Note: the PDK is modified. The flow below ran on ASAP7 with modified .lib files, in which the cells' delays, pin capacitances and power were randomly rescaled. The results are therefore not those of the original ASAP7. The other PDK files (.lef, .gds, wire RC) are unchanged.

--- config.mk ---
export PLATFORM = asap7
export DESIGN_NAME = control_unit
export DESIGN_NICKNAME = d
export VERILOG_FILES = /design/src/rtl/control_unit.sv
export SDC_FILE = /design/constraint.sdc
export NUM_CORES = 1
export LEC_CHECK = 0
export ABC_AREA = 1
export BC_NLDM_LIB_FILES = /design/modified/asap7sc7p5t_AO_RVT_FF_nldm_211120.lib /design/modified/asap7sc7p5t_INVBUF_RVT_FF_nldm_220122.lib /design/modified/asap7sc7p5t_OA_RVT_FF_nldm_211120.lib /design/modified/asap7sc7p5t_SIMPLE_RVT_FF_nldm_211120.lib /design/modified/asap7sc7p5t_SEQ_RVT_FF_nldm_220123.lib
export BUFFER_PORTS_ARGS = -buffer_cell BUFx4_ASAP7_75t_R
export CORE_MARGIN = 1
export CORE_UTILIZATION = 45
export CORNER = BC
export CTS_CLUSTER_SIZE = 10
export DETAILED_ROUTE_END_ITERATION = 10
export PLACE_DENSITY_LB_ADDON = 0.08
export RECOVER_POWER = 100
export SLEW_MARGIN = 20
export SYNTH_ARGS = -nofsm -noshare
export SYNTH_HDL_FRONTEND = slang
export SYNTH_SLANG_ARGS = --single-unit
--- constraint.sdc ---
# times in ps, capacitances in fF
create_clock -name Clock -period 341 [get_ports Clock]
set_input_delay 34.1 -clock Clock [delete_from_list [all_inputs] [get_ports Clock]]
set_output_delay 34.1 -clock Clock [all_outputs]
set_load 1 [all_outputs]
--- src/rtl/control_unit.sv ---
// Moore control sequencer for the Mini-SRC datapath: fetch T0-T2, then per-opcode execute T3-T6.
// Optional MEM_WAIT_EN: T1 stretches until MemReady, adding the MemReady port.
module control_unit #(
    parameter int unsigned WORD_W = 32,
    parameter int unsigned OP_W   = 5
) (
    input  logic              Clock,
    input  logic              Clear,
    input  logic [WORD_W-1:0] IR,
    input  logic              Stop,
`ifdef MEM_WAIT_EN
    input  logic              MemReady,
`endif
    output logic              PCout,
    output logic              PCin,
    output logic              IncPC,
    output logic              MARin,
    output logic              MDRin,
    output logic              MDRout,
    output logic              Read,
    output logic              IRin,
    output logic              Yin,
    output logic              ZHighin,
    output logic              ZLowin,
    output logic              ZHighout,
    output logic              ZLowout,
    output logic              HIin,
    output logic              LOin,
    output logic              Cout,
    output logic              Gra,
    output logic              Grb,
    output logic              Grc,
    output logic              Rin,
    output logic              Rout,
    output logic [OP_W-1:0]   OP,
    output logic              Run,
    output logic              IllegalOp,
    output logic [3:0]        State
);

    typedef enum logic [3:0] {
        S_RESET = 4'd0, S_T0 = 4'd1, S_T1 = 4'd2, S_T2 = 4'd3, S_T3 = 4'd4,
        S_T4 = 4'd5, S_T5 = 4'd6, S_T6 = 4'd7, S_HALT = 4'd8
    } state_e;

    typedef enum logic [2:0] {
        C_RALU, C_IMM, C_MULDIV, C_UNARY, C_NOP, C_HALT, C_ILL
    } class_e;

    state_e          state_q, state_d;
    logic            illegal_q, illegal_d;
    logic [OP_W-1:0] opcode;
    logic [OP_W-1:0] imm_op;
    class_e          cls;
    state_e          final_next;
    logic            unused_ir;

    // Ra/Rb/Rc fields are consumed by the datapath's register-select logic, not here
    assign opcode    = IR[WORD_W-1 -: OP_W];
    assign unused_ir = ^IR[WORD_W-OP_W-1:0];

    always_comb begin
        cls = C_ILL;
        if (opcode >= OP_W'(3) && opcode <= OP_W'(11))       cls = C_RALU;
        else if (opcode >= OP_W'(12) && opcode <= OP_W'(14)) cls = C_IMM;
        else if (opcode == OP_W'(15) || opcode == OP_W'(16)) cls = C_MULDIV;
        else if (opcode == OP_W'(17) || opcode == OP_W'(18)) cls = C_UNARY;
        else if (opcode == OP_W'(26))                        cls = C_NOP;
        else if (opcode == OP_W'(27))                        cls = C_HALT;
    end

    // Immediate forms reuse the register ALU ops: addi->add, andi->and, ori->or
    always_comb begin
        case (opcode)
            OP_W'(12): imm_op = OP_W'(3);
            OP_W'(13): imm_op = OP_W'(5);
            default:   imm_op = OP_W'(6);
        endcase
    end

    assign final_next = Stop ? S_HALT : S_T0;

    always_ff @(posedge Clock or posedge Clear) begin
        if (Clear) begin
            state_q   <= S_RESET;
            illegal_q <= 1'b0;
        end else begin
            state_q   <= state_d;
            illegal_q <= illegal_d;
        end
    end

    always_comb begin
        state_d   = state_q;
        illegal_d = illegal_q;
        PCout = 1'b0; PCin = 1'b0; IncPC = 1'b0; MARin = 1'b0; MDRin = 1'b0;
        MDRout = 1'b0; Read = 1'b0; IRin = 1'b0; Yin = 1'b0; ZHighin = 1'b0;
        ZLowin = 1'b0; ZHighout = 1'b0; ZLowout = 1'b0; HIin = 1'b0; LOin = 1'b0;
        Cout = 1'b0; Gra = 1'b0; Grb = 1'b0; Grc = 1'b0; Rin = 1'b0; Rout = 1'b0;
        OP = '0;
        case (state_q)
            S_RESET: state_d = S_T0;
            S_T0: begin
                PCout = 1'b1; MARin = 1'b1; IncPC = 1'b1; ZLowin = 1'b1;
                state_d = S_T1;
            end
            S_T1: begin
                ZLowout = 1'b1; Read = 1'b1; MDRin = 1'b1;
`ifdef MEM_WAIT_EN
                // PC update only on the exit cycle so it is written exactly once
                PCin = MemReady;
                if (MemReady) state_d = S_T2;
`else
                PCin = 1'b1;
                state_d = S_T2;
`endif
            end
            S_T2: begin
                MDRout = 1'b1; IRin = 1'b1;
                case (cls)
                    C_NOP:  state_d = final_next;
                    C_HALT: state_d = S_HALT;
                    C_ILL: begin
                        state_d   = final_next;
                        illegal_d = 1'b1;
                    end
                    default: state_d = S_T3;
                endcase
            end
            S_T3: begin
                state_d = S_T4;
                case (cls)
                    C_RALU, C_IMM: begin Grb = 1'b1; Rout = 1'b1; Yin = 1'b1; end
                    C_MULDIV:      begin Gra = 1'b1; Rout = 1'b1; Yin = 1'b1; end
                    C_UNARY: begin
                        Grb = 1'b1; Rout = 1'b1; ZLowin = 1'b1; OP = opcode;
                    end
                    default: state_d = S_T0;
                endcase
            end
            S_T4: begin
                state_d = S_T5;
                case (cls)
                    C_RALU: begin Grc = 1'b1; Rout = 1'b1; ZLowin = 1'b1; OP = opcode; end
                    C_IMM:  begin Cout = 1'b1; ZLowin = 1'b1; OP = imm_op; end
                    C_MULDIV: begin
                        Grb = 1'b1; Rout = 1'b1; ZHighin = 1'b1; ZLowin = 1'b1; OP = opcode;
                    end
                    C_UNARY: begin
                        ZLowout = 1'b1; Gra = 1'b1; Rin = 1'b1;
                        state_d = final_next;
                    end
                    default: state_d = S_T0;
                endcase
            end
            S_T5: begin
                case (cls)
                    C_RALU, C_IMM: begin
                        ZLowout = 1'b1; Gra = 1'b1; Rin = 1'b1;
                        state_d = final_next;
                    end
                    C_MULDIV: begin ZLowout = 1'b1; LOin = 1'b1; state_d = S_T6; end
                    default:  state_d = S_T0;
                endcase
            end
            S_T6: begin
                if (cls == C_MULDIV) begin
                    ZHighout = 1'b1; HIin = 1'b1;
                    state_d = final_next;
                end else begin
                    state_d = S_T0;
                end
            end
            S_HALT:  state_d = S_HALT;
            default: state_d = S_RESET;
        endcase
    end

    assign Run       = (state_q != S_RESET) && (state_q != S_HALT);
    assign IllegalOp = illegal_q;
    assign State     = state_q;

endmodule

--- asap7_excerpts/config.mk ---
# From asap7/config.mk (excerpt)
# The design's config.mk overrides what is set with ?=.
export DONT_USE_CELLS          = *x1p*_ASAP7* *xp*_ASAP7*
export DONT_USE_CELLS          += SDF* ICG*
export IO_PLACER_H             ?= M4
export IO_PLACER_V             ?= M5
export PLACE_DENSITY ?= 0.60
export MIN_ROUTING_LAYER       ?= M2
export MIN_CLK_ROUTING_LAYER   ?= M4
export MAX_ROUTING_LAYER       ?= M7
--- asap7_excerpts/tech.lef ---
# From asap7/lef/asap7_tech_1x_201209.lef (excerpt)
LAYER M1
  TYPE ROUTING ;
  DIRECTION VERTICAL ;
  PITCH 0.036 ;
  WIDTH 0.018 ;
END M1
LAYER M2
  TYPE ROUTING ;
  DIRECTION HORIZONTAL ;
  WIDTH 0.018 ;
  PITCH 0.045 0.036 ;
END M2
LAYER M3
  TYPE ROUTING ;
  DIRECTION VERTICAL ;
  PITCH 0.036 ;
  WIDTH 0.018 ;
END M3
LAYER M4
  TYPE ROUTING ;
  DIRECTION HORIZONTAL ;
  PITCH 0.048 ;
  WIDTH 0.024 ;
END M4
LAYER M5
  TYPE ROUTING ;
  DIRECTION VERTICAL ;
  PITCH 0.048 ;
  WIDTH 0.024 ;
END M5
LAYER M6
  TYPE ROUTING ;
  DIRECTION HORIZONTAL ;
  PITCH 0.064 ;
  WIDTH 0.032 ;
END M6
LAYER M7
  TYPE ROUTING ;
  DIRECTION VERTICAL ;
  PITCH 0.064 ;
  WIDTH 0.032 ;
  TYPE ROUTING ;
  DIRECTION VERTICAL ;
END M7
# From asap7/lef/asap7sc7p5t_28_R_1x_220121a.lef (excerpt)
SITE asap7sc7p5t
  CLASS CORE ;
  SIZE 0.054 BY 0.270 ;
END asap7sc7p5t
--- asap7_excerpts/setRC.tcl ---
# From asap7/setRC.tcl (excerpt)
# Resistance in kohm and capacitance in fF, per um of wire. Final timing uses extracted values instead.
set_layer_rc -layer M2 -resistance 4.62311E-02 -capacitance 1.84542E-01
set_layer_rc -layer M3 -resistance 3.63251E-02 -capacitance 1.53955E-01
set_layer_rc -layer M4 -resistance 2.03083E-02 -capacitance 1.89434E-01
set_layer_rc -layer M5 -resistance 1.93005E-02 -capacitance 1.71593E-01
set_layer_rc -layer M6 -resistance 1.18619E-02 -capacitance 1.76146E-01
set_layer_rc -layer M7 -resistance 1.25311E-02 -capacitance 1.47030E-01
set_wire_rc -signal -resistance 3.23151E-02 -capacitance 1.73323E-01
set_wire_rc -clock -resistance 5.13971E-02 -capacitance 1.44549E-01
--- asap7_excerpts/modified/cells.lib ---
/* modified .lib (not the original values) */
/* An excerpt, not the whole library; the values are the modified ones that the flow read. Cells:
   for some kinds of gate, the type with the most total area after synthesis of run 1. Some cells of
   the worst setup path after layout of run 1 are included. Delay tables are given for some arcs of
   that path, cut to the rows and columns near its slews and loads. The other tables are samples,
   cut to their first index points. Units and nominal conditions, the same in each file, are given
   once. Other cells, attributes and tables are omitted. */
/* /design/modified/asap7sc7p5t_AO_RVT_FF_nldm_211120.lib (modified) */
library (asap7sc7p5t_AO_RVT_FF_nldm_211120) {
  delay_model : table_lookup;
  capacitive_load_unit (1,ff);
  leakage_power_unit : "1pW";
  time_unit : "1ps";
  voltage_unit : "1V";
  input_threshold_pct_fall : 50;
  input_threshold_pct_rise : 50;
  nom_voltage : 0.77;
  output_threshold_pct_fall : 50;
  output_threshold_pct_rise : 50;
  slew_lower_threshold_pct_fall : 10;
  slew_lower_threshold_pct_rise : 10;
  slew_upper_threshold_pct_fall : 90;
  slew_upper_threshold_pct_rise : 90;
  lu_table_template (delay_template_7x7_x1) {
    variable_1 : input_net_transition;
    variable_2 : total_output_net_capacitance;
  }
  cell (AO21x1_ASAP7_75t_R) {
    area : 0.08748;
    leakage_power () {
      value : 57.4106;
    }
    pin (Y) {
      direction : output;
      function : "(A1 * A2) + (B)";
      timing () {
        related_pin : "A1";
        timing_sense : positive_unate;
        timing_type : combinational;
        cell_rise (delay_template_7x7_x1) {
          index_1 ("5, 10, 20");
          index_2 ("0.72, 1.44");
          values ( \
            "12.7977, 15.1586", \
            "13.709, 16.0737", \
            "15.2177, 17.6257" \
          );
        }
      }
    }
    pin (A1) {
      direction : input;
      capacitance : 0.607608;
    }
    pin (A2) {
      direction : input;
      capacitance : 0.62149;
    }
    pin (B) {
      direction : input;
      capacitance : 0.621774;
    }
  }
}
/* /design/modified/asap7sc7p5t_INVBUF_RVT_FF_nldm_220122.lib (modified) */
library (asap7sc7p5t_INVBUF_RVT_FF_nldm_211120) {
  lu_table_template (delay_template_7x7_x1) {
    variable_1 : input_net_transition;
    variable_2 : total_output_net_capacitance;
  }
  cell (BUFx2_ASAP7_75t_R) {
    area : 0.0729;
    leakage_power () {
      value : 61.7548;
    }
    pin (Y) {
      direction : output;
      function : "A";
    }
    pin (A) {
      direction : input;
      capacitance : 0.750155;
    }
  }
  cell (BUFx4_ASAP7_75t_R) {
    area : 0.10206;
    pin (Y) {
      direction : output;
      function : "A";
      timing () {
        related_pin : "A";
        timing_sense : positive_unate;
        timing_type : combinational;
        cell_rise (delay_template_7x7_x1) {
          index_1 ("10, 20");
          index_2 ("2.88, 5.76");
          values ( \
            "15.2045, 17.3348", \
            "17.6353, 19.6985" \
          );
        }
      }
    }
    pin (A) {
      direction : input;
      capacitance : 0.756556;
    }
  }
  cell (INVx1_ASAP7_75t_R) {
    area : 0.04374;
    leakage_power () {
      value : 15.6558;
    }
    pin (Y) {
      direction : output;
      function : "!A";
    }
    pin (A) {
      direction : input;
      capacitance : 0.827296;
    }
  }
  cell (INVx2_ASAP7_75t_R) {
    area : 0.05832;
    pin (Y) {
      direction : output;
      function : "!A";
      timing () {
        related_pin : "A";
        timing_sense : negative_unate;
        timing_type : combinational;
        cell_rise (delay_template_7x7_x1) {
          index_1 ("20, 40, 80");
          index_2 ("1.44, 2.88");
          values ( \
            "6.85493, 9.34821", \
            "9.11174, 12.4094", \
            "12.2363, 16.7363" \
          );
        }
      }
    }
    pin (A) {
      direction : input;
      capacitance : 1.59774;
    }
  }
}
/* /design/modified/asap7sc7p5t_OA_RVT_FF_nldm_211120.lib (modified) */
library (asap7sc7p5t_OA_RVT_FF_nldm_211120) {
  lu_table_template (delay_template_7x7_x1) {
    variable_1 : input_net_transition;
    variable_2 : total_output_net_capacitance;
  }
  cell (OAI21x1_ASAP7_75t_R) {
    area : 0.11664;
    leakage_power () {
      value : 50.366;
    }
    pin (Y) {
      direction : output;
      function : "(!A1 * !A2) + (!B)";
      timing () {
        related_pin : "A1";
        timing_sense : negative_unate;
        timing_type : combinational;
        cell_rise (delay_template_7x7_x1) {
          index_1 ("5, 10, 20");
          index_2 ("0.72, 1.44, 2.88");
          values ( \
            "6.63297, 8.29983, 11.5249", \
            "7.94268, 9.5834, 12.8183", \
            "10.1285, 12.1578, 15.623" \
          );
        }
      }
    }
    pin (A1) {
      direction : input;
      capacitance : 1.51184;
    }
    pin (A2) {
      direction : input;
      capacitance : 1.31628;
    }
    pin (B) {
      direction : input;
      capacitance : 1.68225;
    }
  }
}
/* /design/modified/asap7sc7p5t_SIMPLE_RVT_FF_nldm_211120.lib (modified) */
library (asap7sc7p5t_SIMPLE_RVT_FF_nldm_250407) {
  lu_table_template (delay_template_7x7) {
    variable_1 : input_net_transition;
    variable_2 : total_output_net_capacitance;
  }
  power_lut_template (power_template_7x7) {
    variable_1 : input_transition_time;
    variable_2 : total_output_net_capacitance;
  }
  cell (AND2x2_ASAP7_75t_R) {
    area : 0.08748;
    cell_leakage_power : 43.867;
    leakage_power () {
      value : 43.867;
    }
    pin (Y) {
      direction : output;
      function : "(A * B)";
      internal_power () {
        related_pin : "B";
        rise_power (power_template_7x7) {
          index_1 ("5, 10");
          index_2 ("1.44, 2.88, 5.76");
          values ( \
            "0.467754, 0.483374, 0.498408", \
            "0.460681, 0.474334, 0.49089" \
          );
        }
      }
    }
    pin (A) {
      direction : input;
      capacitance : 0.571182;
    }
    pin (B) {
      direction : input;
      capacitance : 0.582781;
    }
  }
  cell (AND3x1_ASAP7_75t_R) {
    area : 0.08748;
    pin (Y) {
      direction : output;
      function : "(A * B * C)";
      timing () {
        related_pin : "A";
        timing_sense : positive_unate;
        timing_type : combinational;
        cell_rise (delay_template_7x7) {
          index_1 ("10, 20, 40");
          index_2 ("5.76, 11.52");
          values ( \
            "24.9123, 36.6639", \
            "26.8812, 38.6443", \
            "29.7426, 41.5548" \
          );
        }
      }
    }
    pin (A) {
      direction : input;
      capacitance : 0.659855;
    }
    pin (B) {
      direction : input;
      capacitance : 0.618571;
    }
    pin (C) {
      direction : input;
      capacitance : 0.651871;
    }
  }
  cell (NAND2x1_ASAP7_75t_R) {
    area : 0.08748;
    cell_leakage_power : 39.4323;
    leakage_power () {
      value : 39.4323;
    }
    pin (Y) {
      direction : output;
      function : "(!A) + (!B)";
      timing () {
        related_pin : "B";
        timing_sense : negative_unate;
        timing_type : combinational;
        cell_rise (delay_template_7x7) {
          index_1 ("20, 40");
          index_2 ("0.72, 1.44, 2.88");
          values ( \
            "10.1467, 12.9684, 17.4374", \
            "13.463, 17.1599, 23.0269" \
          );
        }
      }
      internal_power () {
        related_pin : "B";
        rise_power (power_template_7x7) {
          index_1 ("5, 10, 20");
          index_2 ("0.72, 1.44");
          values ( \
            "0.217553, 0.237856", \
            "0.198421, 0.216036", \
            "0.191658, 0.202196" \
          );
        }
      }
    }
    pin (A) {
      direction : input;
      capacitance : 1.08977;
    }
    pin (B) {
      direction : input;
      capacitance : 1.09136;
    }
  }
  cell (NOR2x1_ASAP7_75t_R) {
    area : 0.08748;
    pin (Y) {
      direction : output;
      function : "(!A * !B)";
      timing () {
        related_pin : "B";
        timing_sense : negative_unate;
        timing_type : combinational;
        cell_fall (delay_template_7x7) {
          index_1 ("10, 20");
          index_2 ("1.44, 2.88");
          values ( \
            "12.5198, 17.3593", \
            "15.7686, 21.5422" \
          );
        }
      }
    }
    pin (A) {
      direction : input;
      capacitance : 1.42717;
    }
    pin (B) {
      direction : input;
      capacitance : 1.44649;
    }
  }
  cell (NOR2x2_ASAP7_75t_R) {
    area : 0.1458;
    cell_leakage_power : 41.2867;
    leakage_power () {
      value : 41.2867;
    }
    pin (Y) {
      direction : output;
      function : "(!A * !B)";
    }
    pin (A) {
      direction : input;
      capacitance : 2.76189;
    }
    pin (B) {
      direction : input;
      capacitance : 2.91682;
    }
  }
  cell (TIEHIx1_ASAP7_75t_R) {
    area : 0.04374;
    cell_leakage_power : 0.536205;
    leakage_power () {
      value : 0.536205;
    }
    pin (H) {
      direction : output;
      function : "1";
    }
  }
}
/* /design/modified/asap7sc7p5t_SEQ_RVT_FF_nldm_220123.lib (modified) */
library (asap7sc7p5t_SEQ_RVT_FF_nldm_220123) {
  lu_table_template (delay_template_7x7) {
    variable_1 : input_net_transition;
    variable_2 : total_output_net_capacitance;
  }
  power_lut_template (passive_power_template_7x1) {
    variable_1 : input_transition_time;
  }
  cell (DFFASRHQNx1_ASAP7_75t_R) {
    area : 0.37908;
    leakage_power () {
      value : 123.936;
    }
    pin (QN) {
      direction : output;
      function : "IQN";
      timing () {
        related_pin : "CLK";
        timing_sense : non_unate;
        timing_type : rising_edge;
        cell_fall (delay_template_7x7) {
          index_1 ("5, 10");
          index_2 ("1.44, 2.88, 5.76");
          values ( \
            "49.3377, 57.0431, 68.7957", \
            "51.213, 58.9193, 70.6684" \
          );
        }
      }
    }
    pin (CLK) {
      direction : input;
      capacitance : 0.593719;
      internal_power () {
        when : "(!D * !RESETN * !SETN * !QN)";
        rise_power (passive_power_template_7x1) {
          index_1 ("5, 10");
          values ( \
            "0.277635, 0.273618" \
          );
        }
      }
    }
    pin (D) {
      direction : input;
      capacitance : 0.735646;
    }
    pin (RESETN) {
      direction : input;
      capacitance : 0.947433;
    }
    pin (SETN) {
      direction : input;
      capacitance : 1.37406;
    }
    ff (IQN,IQNN) {
      clear : "!SETN";
      clocked_on : "CLK";
      next_state : "!D";
      preset : "!RESETN";
    }
  }
}
# results with the modified .lib
* After elaboration in Yosys (flattened, before gate mapping) *
Cells that the tools add are included.

cells by class
  order comparisons = 4
  equal/unequal tests = 23
  multiplexer cells = 41
  reduce and logical (&&, ||, !) cells = 15

operators with widths
  operator                                                                           number
  4-bit one-hot mux with 9 select lines                                              1
  5-bit == test (second input constant)                                              5
  4-bit one-hot mux with 2 select lines                                              3
  5-bit one-hot mux with 2 select lines                                              2
  1-bit 2-to-1 mux                                                                   18
  4-bit by 3-bit == test with 1-bit output (second input constant)                   4
  5-bit by 4-bit == test with 1-bit output (second input constant)                   3
  3-bit 2-to-1 mux                                                                   5
  5-bit by 4-bit less-or-equal comparator with 1-bit output (second input constant)  2
  3-bit == test (second input constant)                                              3
  1-bit one-hot mux with 3 select lines                                              3
  4-bit by 2-bit == test with 1-bit output (second input constant)                   2
  4-bit 2-to-1 mux                                                                   2
  3-bit by 2-bit == test with 1-bit output (second input constant)                   2
  1-bit one-hot mux with 2 select lines                                              3
  3-bit one-hot mux with 2 select lines                                              1
  2-bit OR reduction                                                                 3
  3-bit OR reduction                                                                 2
  5-bit by 2-bit >= comparator with 1-bit output (second input constant)             1
  5-bit by 4-bit >= comparator with 1-bit output (second input constant)             1
  5-bit 2-to-1 mux                                                                   1
  4-bit by 1-bit == test with 1-bit output (second input constant)                   1
  4-bit == test (second input constant)                                              1
  4-bit zero test                                                                    1
  other kinds (9)                                                                    13

word-level totals
  flip-flop bits (word level) = 5
  input bits = 35
  output and inout bits = 32
  logic and storage cells = 85

* Depth between registers and ports, before layout *
Gate-level depths: netlist of run 1.

  depth in word-level cells = 11
  depth in mapped cells = 8
  depth with buffers taken out = 8

* Worst setup path after synthesis of run 1 *
Ideal clock, no wire load.

  path kind = reg2out
  start point = reg state_q[2] (netlist: State[2])
  end point = out Gra
  arrival time = 148.0 ps
  data required time = 306.9 ps
  slack = 158.9 ps
  stages on the path, launching flop included = 8
  path buffers = 1
  path through = DFFASRHQNx1 > INVx2 > AND2x2 > AND3x1 > BUFx3 > NAND2x1 > OAI21x1 > AO21x1

on the way
  word-level cells in the longest chain between the ends = 2
  elaborated cells on any way between the ends = 4
  classes of those cells = 3 x eq/ne; 1 x mux

RTL lines
  element                                   RTL line  text
  start: declaration                        50        state_e state_q, state_d;
  start signal: assignment                  88        state_q <= state_d;
  4-bit by 3-bit == test with 1-bit output  101       case (state_q)
  1-bit one-hot mux with 3 select lines *   101
  end: declaration                          30        output logic Gra,

Mark *: on every way between the ends. The rest lies on a longest branch, timed or not.

* Worst setup path after layout of run 1 *
  start point = reg state_q[2] (netlist: State[2])
  end point = out ZLowin

on the way
  word-level cells in the longest chain between the ends = 2
  elaborated cells on any way between the ends = 4
  classes of those cells = 3 x eq/ne; 1 x mux

RTL lines
  element                                                                                                      RTL line  text
  4-bit by 3-bit == test with 1-bit output / 4-bit by 1-bit == test with 1-bit output (equally long branches)  101
  1-bit one-hot mux with 3 select lines *                                                                      101
  end: declaration                                                                                             24        output logic ZLowin,

Marked as above.

* Use of the excerpt's cells after synthesis of run 1 *
cells by type
  library cell                   number  area of all instances (um2)
  DFFASRHQNx1                    5       1.895
  AND2x2                         13      1.137
  NAND2x1                        12      1.050
  AND3x1                         11      0.962
  INVx1                          19      0.831
  OAI21x1                        5       0.583
  AO21x1                         6       0.525
  BUFx2                          7       0.510
  INVx2                          5       0.292
  NOR2x2                         2       0.292
  NOR2x1                         2       0.175
  TIEHIx1                        1       0.044
  types not in the excerpt (11)  28      3.732
  total                          116     12.028

* Cell delays on the worst setup path of the routed design of run 1 *
Extracted parasitics: loads include the wires, and delays are computed at the effective capacitance, not at the whole load.

start of the path
  path kind = reg2out
  launch clock arrival = 21.3 ps

arcs
  library cell  arc        edges         input wire delay (ps)  slew at the input (ps)  fanout  output load (fF)  arc delay (ps)
  DFFASRHQNx1   CLK -> QN  rise -> fall  0.0                    8.1                     3       3.70              61.3
  INVx2         A -> Y     fall -> rise  0.5                    39.0                    2       1.51              9.1
  AND2x2        A -> Y     rise -> rise  0.1                    10.9                    4       2.92              14.1
  AND3x1        A -> Y     rise -> rise  0.1                    10.2                    9       9.36              31.4
  AND2x2        B -> Y     rise -> rise  1.6                    48.3                    2       2.97              19.8
  NOR2x1        B -> Y     rise -> fall  0.2                    10.7                    2       2.38              15.9
  NAND2x1       B -> Y     fall -> rise  0.1                    26.2                    1       0.79              11.5
  BUFx4         A -> Y     rise -> rise  0.0                    13.0                    1       1.16              14.6

end of the path
  arrival time = 201.8 ps
  data required time = 306.9 ps
  slack = 105.1 ps

# results with the modified .lib
==> impl_metrics.csv, run 1 <==
group,metric,value,unit
floorplanning,die_h,7.17,um
timing,whs,13.3,ps
place,port_buffers,39,
synth,syn_area_per_cell,0.104,um^2
cts,cts-root-buf,"BUFx2",
floorplanning,die_w,7.17,um
cts,hold_buffers,0,
cts,cts_buffers,3,
cts,cts_buffer_depth,2,
timing,rsz0062_at_grt,"no",
timing,fin_crit_sh,0.692,
final_layout,drive_gt1_frac,0.471,
detailed_routing,wl_m2,111,um
synth,mappedNetlistArea,12.0,um^2
setup_path,slowest_stage,"DFFASRHQNx1",
timing,report.final.slew_viol_count,0,
detailed_routing,drt_iter0_drc,4,
setup_path,cp_cell_sequence,"INVx2, AND2x2, AND3x1, AND2x2, NOR2x1, NAND2x1, BUFx4",
power,p_per_area,13600,nW/um^2
setup_path,reg2reg_slack,158,ps
setup_path,critPathRequiredTime,307,ps
synth,ys_ff_latch,5,
final_layout,n_antenna_cell,0,
run,drv_cap,0,
grt,grt.overflow.total,0,
grt,grt_max_degree,10,
grt,grtUsageTotal,0.0706,
timing,setup_viol,0,
setup_path,critPathLaunchType,"flip-flop",
floorplanning,die_area,51.4,um^2
setup_path,slowest_delay,61,ps
cts,clk_pin_slew_worst_paths,8,ps
power,leakage,6.98,nW
final_layout,area_delta_synth_final,39.3,%
cts,cts_sinks,5,
setup_path,crit_fanout,9,
floorplanning,io_pins,67,
cts,h-tree-depth,1,
cts,post_cts_resized,0,
floorplanning,rows,18,
synth,synth_cell_types,23,
cts,clock_latency,21,ps
grt,grt_pass1_wl,466,um
detailed_routing,drt-total-wl,275,um
synth,yosysWarnings,1,
setup_path,end_kind,"primary output",
cts,cts_tree,"done",
final_layout,fin_nets,191,
cts,postCtsSetupBuffers,0,
setup_path,worstSetupPathType,"flip-flop to primary output",
detailed_routing,wl_m3,125,um
detailed_routing,drc_errors,0,
floorplanning,core_area,24.9,um^2
timing,hold_violations,0,
detailed_routing,wire_per_inst,1.44,um
setup_path,critPathLaunch,"State[2]$_DFF_PP0_",
timing,finClkSkew,0.837,ps
synth,synthCells,116,
power,ir_worst_vdd,9.41,mV
status,status,"finished, final reports clean",
timing,max_freq,4240,MHz
place,hpwl,242,um
hold_path,hold_path_class,"primary input to async pin",
detailed_routing,drtPass1Iterations,2,
detailed_routing,wl_m4,25,um
setup_path,cp_data_arrival_time,202,ps
timing,period_needed,236,ps
timing,relSlewSlack,0.849,
timing,tns,0,ps
floorplanning,start_util,0.482,
place,gp_congestion,0.487,
timing,worstMarginPinSlew,48.4,ps
setup_path,reg2reg_from,"State[2]$_DFF_PP0_",
detailed_routing,vias,1074,
grt,grt_pass1_vias,1025,
setup_path,r2r-end,"State[1]$_DFF_PP0_",
detailed_routing,via_per_inst,5.62,
detailed_routing,drt.antenna.violating_nets,0,
setup_path,path_common_cell,"AND2x2",
synth,ys_seq_area_frac,0.158,
setup_path,rr_worst_depth,6,
Yosys cell counts:
library cell | number | area [um^2]
AND2x2 | 13 | 1.14
AND2x4 | 5 | 0.729
AND3x1 | 11 | 0.962
AND3x2 | 2 | 0.204
AND4x1 | 2 | 0.204
AO21x1 | 6 | 0.525
AO21x2 | 1 | 0.102
AO22x1 | 1 | 0.131
AOI21x1 | 4 | 0.467
AOI22x1 | 2 | 0.292
BUFx2 | 7 | 0.510
BUFx3 | 1 | 0.0875
DFFASRHQNx1 | 5 | 1.90
INVx1 | 19 | 0.831
INVx2 | 5 | 0.292
NAND2x1 | 12 | 1.05
NAND2x2 | 3 | 0.437
NAND3x1 | 4 | 0.642
NOR2x1 | 2 | 0.175
NOR2x2 | 2 | 0.292
OAI21x1 | 5 | 0.583
OAI22x1 | 3 | 0.437
TIEHIx1 | 1 | 0.0437
cell usage in the layout (no fill, tap or decap), drive strengths merged:
master / Yosys / routed
NAND2: 15 / 15
AOI21: 4 / 4
OAI22: 3 / 3
TIEHI: 1 / 5
AO22: 1 / 1
AND2: 18 / 18
AND4: 2 / 2
AOI22: 2 / 2
BUF: 8 / 43
AND3: 13 / 13
NAND3: 4 / 4
NOR2: 4 / 4
INV: 24 / 24
AO21: 7 / 7
DFFASRHQN: 5 / 5
OAI21: 5 / 5
flip-flops by register name, indices dropped and copies added, names as in the netlist:
register,flops
State,4
IllegalOp,1
cell families (layout without fill, tap and decap cells):
| kind of cell | after synthesis | in the layout | synth area share |
|---|---|---|---|
| AO/OA/AOI/OAI | 22 | 22 | 0.211 |
| buffers and inverters | 32 | 67 | 0.143 |
| flip-flops | 5 | 5 | 0.158 |
| other | 1 | 5 | 0.00364 |
| AND/OR/NAND/NOR | 56 | 56 | 0.485 |
layer usage:
layer / GRT usage / part of all wire
M3: 0.131 / 0.45
M5: 0.0220 / 0.044
M7: 0 / 0
M2: 0.163 / 0.40
M4: 0.0298 / 0.091
M6: 0 / 0
power breakdown:
| part | switching (mW) | total, mW | internal, mW |
|---|---|---|---|
| combinational | 0.0838 | 0.165 | 0.0811 |
| sequential | 0.00963 | 0.0386 | 0.0290 |
| clock | 0.0114 | 0.0250 | 0.0136 |
how the worst max path moves through the flow:
stage	end	slack [ps]	cells past startpoint
2_1_floorplan	Gra	159	7
3_3_place_gp	Gra	131	7
3_5_place_dp	Gra	130	7
4_1_cts	Gra	105	7
5_1_grt	ZLowin	99	7
6_report	ZLowin	105	7
worst max-delay path: cells and delay by family (launching register included):
kind	cells	cell delay [ps]
simple gates	5	93
flops	1	61
buf+inv	2	24
cell type report:
cell class              count  area [um^2]
well taps                  36         1.05
flip-flops and latches      5         1.90
repair buffers             39         3.98
clock buffers               4        0.292
fillers                   168         8.18
multi-input cells          78         8.19
inverters                  24         1.12
tie cells                   5        0.219
through the flow:
| step | utilization | instances | instance area, um^2 | total power, mW | worst slack (ps) |
|---|---|---|---|---|---|
| 5_1_grt | 0.672 | 191 | 16.8 | 0.240 | 99.4 |
| 2_1_floorplan | - | 120 | 12.2 | 0.146 | 159 |
| 4_1_cts | 0.679 | 191 | 16.9 | 0.233 | 105 |
| 3_5_place_dp | 0.667 | 187 | 16.6 | 0.208 | 130 |
| 6_report | 0.672 | 191 | 16.8 | 0.229 | 105 |
| 3_3_place_gp | 0.667 | 187 | 16.6 | 0.206 | 131 |
No activity file was read; power rests on OpenSTA's default activity.
==> run 2, diff against run 1 <==
--- a/config.mk
+++ b/config.mk
@@ -9,7 +9,7 @@
 export BC_NLDM_LIB_FILES = /design/modified/asap7sc7p5t_AO_RVT_FF_nldm_211120.lib /design/modified/asap7sc7p5t_INVBUF_RVT_FF_nldm_220122.lib /design/modified/asap7sc7p5t_OA_RVT_FF_nldm_211120.lib /design/modified/asap7sc7p5t_SIMPLE_RVT_FF_nldm_211120.lib /design/modified/asap7sc7p5t_SEQ_RVT_FF_nldm_220123.lib
 export BUFFER_PORTS_ARGS = -buffer_cell BUFx4_ASAP7_75t_R
 export CORE_MARGIN = 1
-export CORE_UTILIZATION = 45
+export CORE_UTILIZATION = 39
 export CORNER = BC
 export CTS_CLUSTER_SIZE = 10
 export DETAILED_ROUTE_END_ITERATION = 10
==> constraint.sdc (replaced) <==
# times in ps, capacitances in fF
create_clock -name Clock -period 190 [get_ports Clock]
set_input_delay 19 -clock Clock [delete_from_list [all_inputs] [get_ports Clock]]
set_output_delay 19 -clock Clock [all_outputs]
set_load 1 [all_outputs]
# results with the modified .lib
==> run 2 against run 1 <==
  * Clock power grew 72%
  * Core utilization shrank 4.3 points
  * Worst setup slack lost 110 ps
  * Largest power group unchanged
  * Clock skew grew 0.14 ps
  * Design area grew 12%
  * Routed wire length grew 1.8%
  * Count of clock-buffer cells in the layout is the same
  * Critical path depth is the same
  * Combinational power grew 120%
  * Register-to-register slack lost 140 ps
  * Critical endpoint is now Rout
  * Sequential power grew 67%
  * Sequential share of layout area shrank 1.2 points
==> impl_metrics.csv, run 2 (synthesis gave the netlist of run 1 again) <==
group,metric,value,unit
setup_path,critPathRequiredTime,171,ps
detailed_routing,vias,1104,
final_layout,area_delta_synth_final,55.6,%
setup_path,end_kind,"primary output",
timing,relSlewSlack,0.893,
setup_path,cp_cell_sequence,"INVx2, AND2x4, AND2x4, AND2x4, AO21x2, AO21x1, BUFx4f",
cts,cts_buffers,3,
setup_path,slowest_delay,56,ps
setup_path,worstSetupPathType,"flip-flop to primary output",
floorplanning,io_pins,67,
grt,grt_max_degree,7,
final_layout,fin_nets,204,
setup_path,critPathLaunch,"State[2]$_DFF_PP0_",
grt,grt_pass1_vias,1106,
setup_path,slowest_stage,"DFFASRHQNx1",
final_layout,n_antenna_cell,0,
setup_path,reg2reg_from,"State[2]$_DFF_PP0_",
cts,cts_buffer_depth,2,
detailed_routing,drt-total-wl,280,um
grt,use_m4,0.0108,
timing,period_needed,190,ps
timing,setup_viol,0,
final_layout,final_common_cell,"BUFx4",
grt,grt_pass1_wl,461,um
floorplanning,core_area,29.7,um^2
cts,h-tree-depth,1,
grt,m2_usage,0.125,
cts,clock_latency,21,ps
timing,finClkSkew,0.972,ps
final_layout,layout_common_cells,"35 x BUFx4, 18 x INVx1, 11 x NAND2x1",
setup_path,path_common_cell,"AND2x4",
grt,grtUsageTotal,0.0613,
timing,fin_crit_sh,1.00,
floorplanning,die_area,57.0,um^2
final_layout,largest_reg_flops,4,
detailed_routing,drc_errors,0,
place,gp_congestion,0.501,
floorplanning,die_h,7.55,um
power,ir_worst_vdd,12.1,mV
timing,worstMarginPinSlew,34.1,ps
detailed_routing,via_per_inst,5.31,
detailed_routing,wire_per_inst,1.35,um
cts,cts-root-buf,"BUFx2",
detailed_routing,drt_iter0_drc,4,
final_layout,drive_gt1_frac,0.560,
setup_path,critPathLaunchType,"flip-flop",
floorplanning,die_w,7.55,um
grt,grt.overflow.total,0,
timing,whs,7.73,ps
floorplanning,rows,20,
setup_path,rr_worst_depth,6,
cts,clk_pin_slew_worst_paths,8,ps
power,power,465,uW
place,port_buffers,39,
timing,hold_violations,0,
timing,report.final.slew_viol_count,0,
setup_path,r2r-end,"State[0]$_DFF_PP0_",
status,status,"finished, final reports clean",
detailed_routing,drt.antenna.violating_nets,0,
cts,cts_tree,"done",
setup_path,reg2reg_slack,20,ps
setup_path,crit_fanout,4,
final_layout,fin_util,0.629,
grt,busiest_layer,"M2",
timing,rsz0062_at_grt,"yes",
setup_path,cp_data_arrival_time,171,ps
timing,max_freq,5260,MHz
run,drv_cap,0,
final_layout,nFillCells,189,
power,p_per_area,24900,nW/um^2
timing,tns,0,ps
hold_path,hold_path_class,"primary input to async pin",
grt,use_m3,0.121,
detailed_routing,drtPass1Iterations,2,
place,hpwl,245,um
cts,cts_sinks,5,
floorplanning,start_util,0.404,
power,leakage,8.25,nW
==> run 2: final cells by class <==
| type | count | area [um^2] | share of cell area |
|---|---|---|---|
| clock buffers | 4 | 0.292 | 0.0156 |
| inverters | 24 | 1.14 | 0.0607 |
| multi-input cells | 78 | 8.88 | 0.474 |
| flip-flops and latches | 5 | 1.90 | 0.101 |
| well taps | 40 | 1.17 | 0.0623 |
| tie cells | 5 | 0.219 | 0.0117 |
| repair buffers | 52 | 5.13 | 0.274 |
==> run 2: how the worst max path moves through the flow <==
| stage | slack (ps) | endpoint | cells after the start |
|---|---|---|---|
| after detailed placement | 11 | Gra | 7 |
| after global routing | -4 | Rout | 7 |
| final | 0.05 | Rout | 7 |
| after floorplan | 23 | Gra | 7 |
| after CTS | -2 | Rout | 7 |
| after global placement | 11 | Gra | 7 |
==> run 2: what timing repair did <==
action                                 4_1_cts  5_1_grt
setup buffers                                3        3
resized for setup                           11        6
endpoints found under the hold margin        5        0
gates cloned                                 0        0
hold buffers                                 1        0
pin swaps                                    4        4
setup endpoints to repair                   10        7
==> run 2: critical path: cells and delay by family, from the launching register on <==
family / cells / cell delay [ps]
buf+inv: 2 / 18
simple gates: 3 / 34
compound gates: 2 / 40
flops: 1 / 56
==> run 2: per-layer routing <==
layer / routed length [um] / vias to the layer above
M6: 0 / 0
M1: - / 462
M2: 107 / 563
M4: 12 / 26
M7: 0 / -
M5: 21 / 0
M3: 138 / 53
==> run 2: per-stage QoR <==
step	setup slack, ps	instances	cell area (um^2)
floorplan	23.0	120	12.2
global route	-3.80	208	18.7
CTS	-1.51	205	18.4
finish	0.0522	208	18.7
global placement	11.2	197	17.3
detailed placement	11.4	197	17.3
==> run 2: power breakdown <==
group | switching (mW) | internal (mW) | total (mW)
clock network | 0.0186 | 0.0244 | 0.0430
registers | 0.0124 | 0.0521 | 0.0645
logic | 0.177 | 0.181 | 0.358
==> run 3, diff against run 2 <==
--- a/config.mk
+++ b/config.mk
@@ -8,8 +8,10 @@
 export ABC_AREA = 1
 export BC_NLDM_LIB_FILES = /design/modified/asap7sc7p5t_AO_RVT_FF_nldm_211120.lib /design/modified/asap7sc7p5t_INVBUF_RVT_FF_nldm_220122.lib /design/modified/asap7sc7p5t_OA_RVT_FF_nldm_211120.lib /design/modified/asap7sc7p5t_SIMPLE_RVT_FF_nldm_211120.lib /design/modified/asap7sc7p5t_SEQ_RVT_FF_nldm_220123.lib
 export BUFFER_PORTS_ARGS = -buffer_cell BUFx4_ASAP7_75t_R
+export CELL_PAD_IN_SITES_DETAIL_PLACEMENT = 1
+export CELL_PAD_IN_SITES_GLOBAL_PLACEMENT = 1
 export CORE_MARGIN = 1
-export CORE_UTILIZATION = 39
+export CORE_UTILIZATION = 31
 export CORNER = BC
 export CTS_CLUSTER_SIZE = 10
 export DETAILED_ROUTE_END_ITERATION = 10
==> constraint.sdc (replaced) <==
# times in ps, capacitances in fF
create_clock -name Clock -period 224 [get_ports Clock]
set_input_delay 22.4 -clock Clock [delete_from_list [all_inputs] [get_ports Clock]]
set_output_delay 22.4 -clock Clock [all_outputs]
set_load 1 [all_outputs]
# results with the modified .lib
==> run 3 against run 2 <==
  * Count of clock-buffer cells in the layout did not move
  * Global-route usage decreased by 0.45 points
  * Clock skew grew 0.30 ps
  * Critical path depth stayed put
  * Cell count is 3.8% lower
  * Sequential cell count did not move
  * Power fell by 24%
  * Hold slack worse by 6.4 ps
  * Non-clock buffer count is 12 lower
  * Sequential power down 13%
  * Register-to-register slack improved by 32 ps
  * Critical path type unchanged
  * Highest routed layer unchanged
==> impl_metrics.csv, run 3 (synthesis gave the netlist of run 1 again) <==
group,metric,value,unit
status,status,"finished, final reports clean",
power,p_per_area,20700,nW/um^2
power,leakage,7.06,nW
final_layout,nFillCells,274,
detailed_routing,drtPass1Iterations,3,
floorplanning,rows,22,
power,intPower,192,uW
setup_path,critPathLaunchType,"flip-flop",
cts,clock_latency,22,ps
setup_path,end_kind,"primary output",
power,pwr-share-clk,0.107,
grt,grt.overflow.total,0,
floorplanning,start_util,0.329,
final_layout,fin_nets,192,
setup_path,crit_buf_inv,2,
setup_path,reg2reg_slack,51,ps
grt,grt_pass1_vias,1099,
setup_path,path_common_cell,"AND2x2",
setup_path,r2r-end,"State[1]$_DFF_PP0_",
detailed_routing,drc_errors,0,
detailed_routing,drt.antenna.violating_nets,0,
cts,cts_buffer_depth,2,
timing,fin_crit_sh,0.951,
cts,h-tree-depth,1,
grt,grtUsageTotal,0.0568,
floorplanning,die_w,8.23,um
cts,postCtsSetupBuffers,0,
setup_path,rr_worst_depth,6,
timing,hold_violations,0,
power,power,355,uW
final_layout,largest_reg_flops,4,
cts,cts-root-buf,"BUFx2",
setup_path,crit_fanout,9,
setup_path,cp_cell_sequence,"INVx2, AND2x2, AND3x2, AND2x2, NOR2x2, NAND2x1, BUFx4",
power,p_seq_frac,0.158,
detailed_routing,drt_iter0_drc,7,
timing,period_needed,213,ps
detailed_routing,wire_per_inst,1.44,um
timing,relSlewSlack,0.875,
hold_path,hold_path_class,"primary input to async pin",
timing,report.final.slew_viol_count,0,
final_layout,final_common_cell,"BUFx4",
setup_path,slowest_delay,61,ps
power,power_frac_comb,0.735,
run,drv_cap,0,
place,gp_congestion,0.476,
power,ir_worst_vdd,5.68,mV
cts,cts_buffers,3,
place,hpwl,264,um
cts,cts_sinks,5,
power,p_sw_frac,0.458,
place,port_buffers,39,
setup_path,critPathRequiredTime,202,ps
cts,clk_pin_slew_worst_paths,8,ps
timing,finClkSkew,1.27,ps
grt,grt_max_degree,10,
setup_path,reg2reg_from,"State[2]$_DFF_PP0_",
setup_path,cp_top_family,"simple AND/OR/NAND/NOR gates",
timing,rsz0062_at_grt,"no",
setup_path,cp_data_arrival_time,191,ps
final_layout,layout_common_cells,"39 x BUFx4, 19 x INVx1, 15 x AND2x2",
grt,grt_pass1_wl,491,um
timing,max_freq,4690,MHz
final_layout,area_delta_synth_final,42.4,%
final_layout,drive_gt1_frac,0.487,
floorplanning,core_area,36.6,um^2
setup_path,worstSetupPathType,"flip-flop to primary output",
timing,worstMarginPinSlew,40.1,ps
cts,cts_tree,"done",
floorplanning,die_h,8.23,um
timing,setup_viol,0,
floorplanning,die_area,67.7,um^2
final_layout,n_antenna_cell,0,
detailed_routing,vias,1052,
detailed_routing,drt-total-wl,288,um
floorplanning,io_pins,67,
power,p_sw,162,uW
setup_path,slowest_stage,"DFFASRHQNx1",
timing,tns,0,ps
detailed_routing,via_per_inst,5.26,
==> run 3: worst max path at each step <==
stage | to | cells after the start | slack (ps) | start
floorplan | Gra | 7 | 54 | State[2]$_DFF_PP0_
global placement | Gra | 7 | 23 | State[2]$_DFF_PP0_
detailed placement | Gra | 7 | 23 | State[2]$_DFF_PP0_
CTS | Rout | 7 | 10 | State[2]$_DFF_PP0_
global route | Rout | 7 | 5 | State[2]$_DFF_PP0_
finish | ZLowin | 7 | 11 | State[2]$_DFF_PP0_
==> run 3: area by class of cell <==
cell class	instances	area, um^2	share of cell area
multi-input cells	78	8.27	0.483
flip-flops and latches	5	1.90	0.111
clock buffers	4	0.292	0.0170
tie cells	5	0.219	0.0128
well taps	44	1.28	0.0749
inverters	24	1.12	0.0655
repair buffers	40	4.05	0.237
==> run 3: what timing repair did <==
| action | 4_1_cts | 5_1_grt |
|---|---|---|
| setup endpoints to repair | 1 | 0 |
| hold buffers | 0 | 0 |
| gates resized for setup | 1 | 0 |
==> run 3: power by group through the flow <==
stage          sequential, mW  clock [mW]  combinational [mW]
2_1_floorplan          0.0574           0               0.165
5_1_grt                0.0569      0.0396               0.276
6_report               0.0560      0.0378               0.261
4_1_cts                0.0566      0.0382               0.268
3_3_place_gp           0.0568           0               0.265
3_5_place_dp           0.0571           0               0.267
==> run 3: per-layer routing <==
metal  vias to the layer above  wire length, um  global-route usage
M1                         438                -                   -
M2                         537              119               0.128
M3                          60              133               0.106
M4                          17               24              0.0276
M5                           0               12              0.0161
M6                           0                0                   0
M7                           -                0                   0
==> run 3: through the flow <==
| stage | cell area, um^2 | util | instances | worst slack [ps] | hold WS [ps] |
|---|---|---|---|---|---|
| finish | 17.1 | 0.469 | 200 | 10.9 | 1.37 |
| global route | 17.1 | 0.469 | 200 | 4.99 | 1.41 |
| detailed placement | 17.0 | 0.464 | 196 | 22.6 | 29.0 |
| global placement | 17.0 | 0.464 | 196 | 23.3 | 29.2 |
| floorplan | 12.2 | - | 120 | 53.6 | 17.1 |
| CTS | 17.3 | 0.472 | 200 | 10.2 | 1.28 |
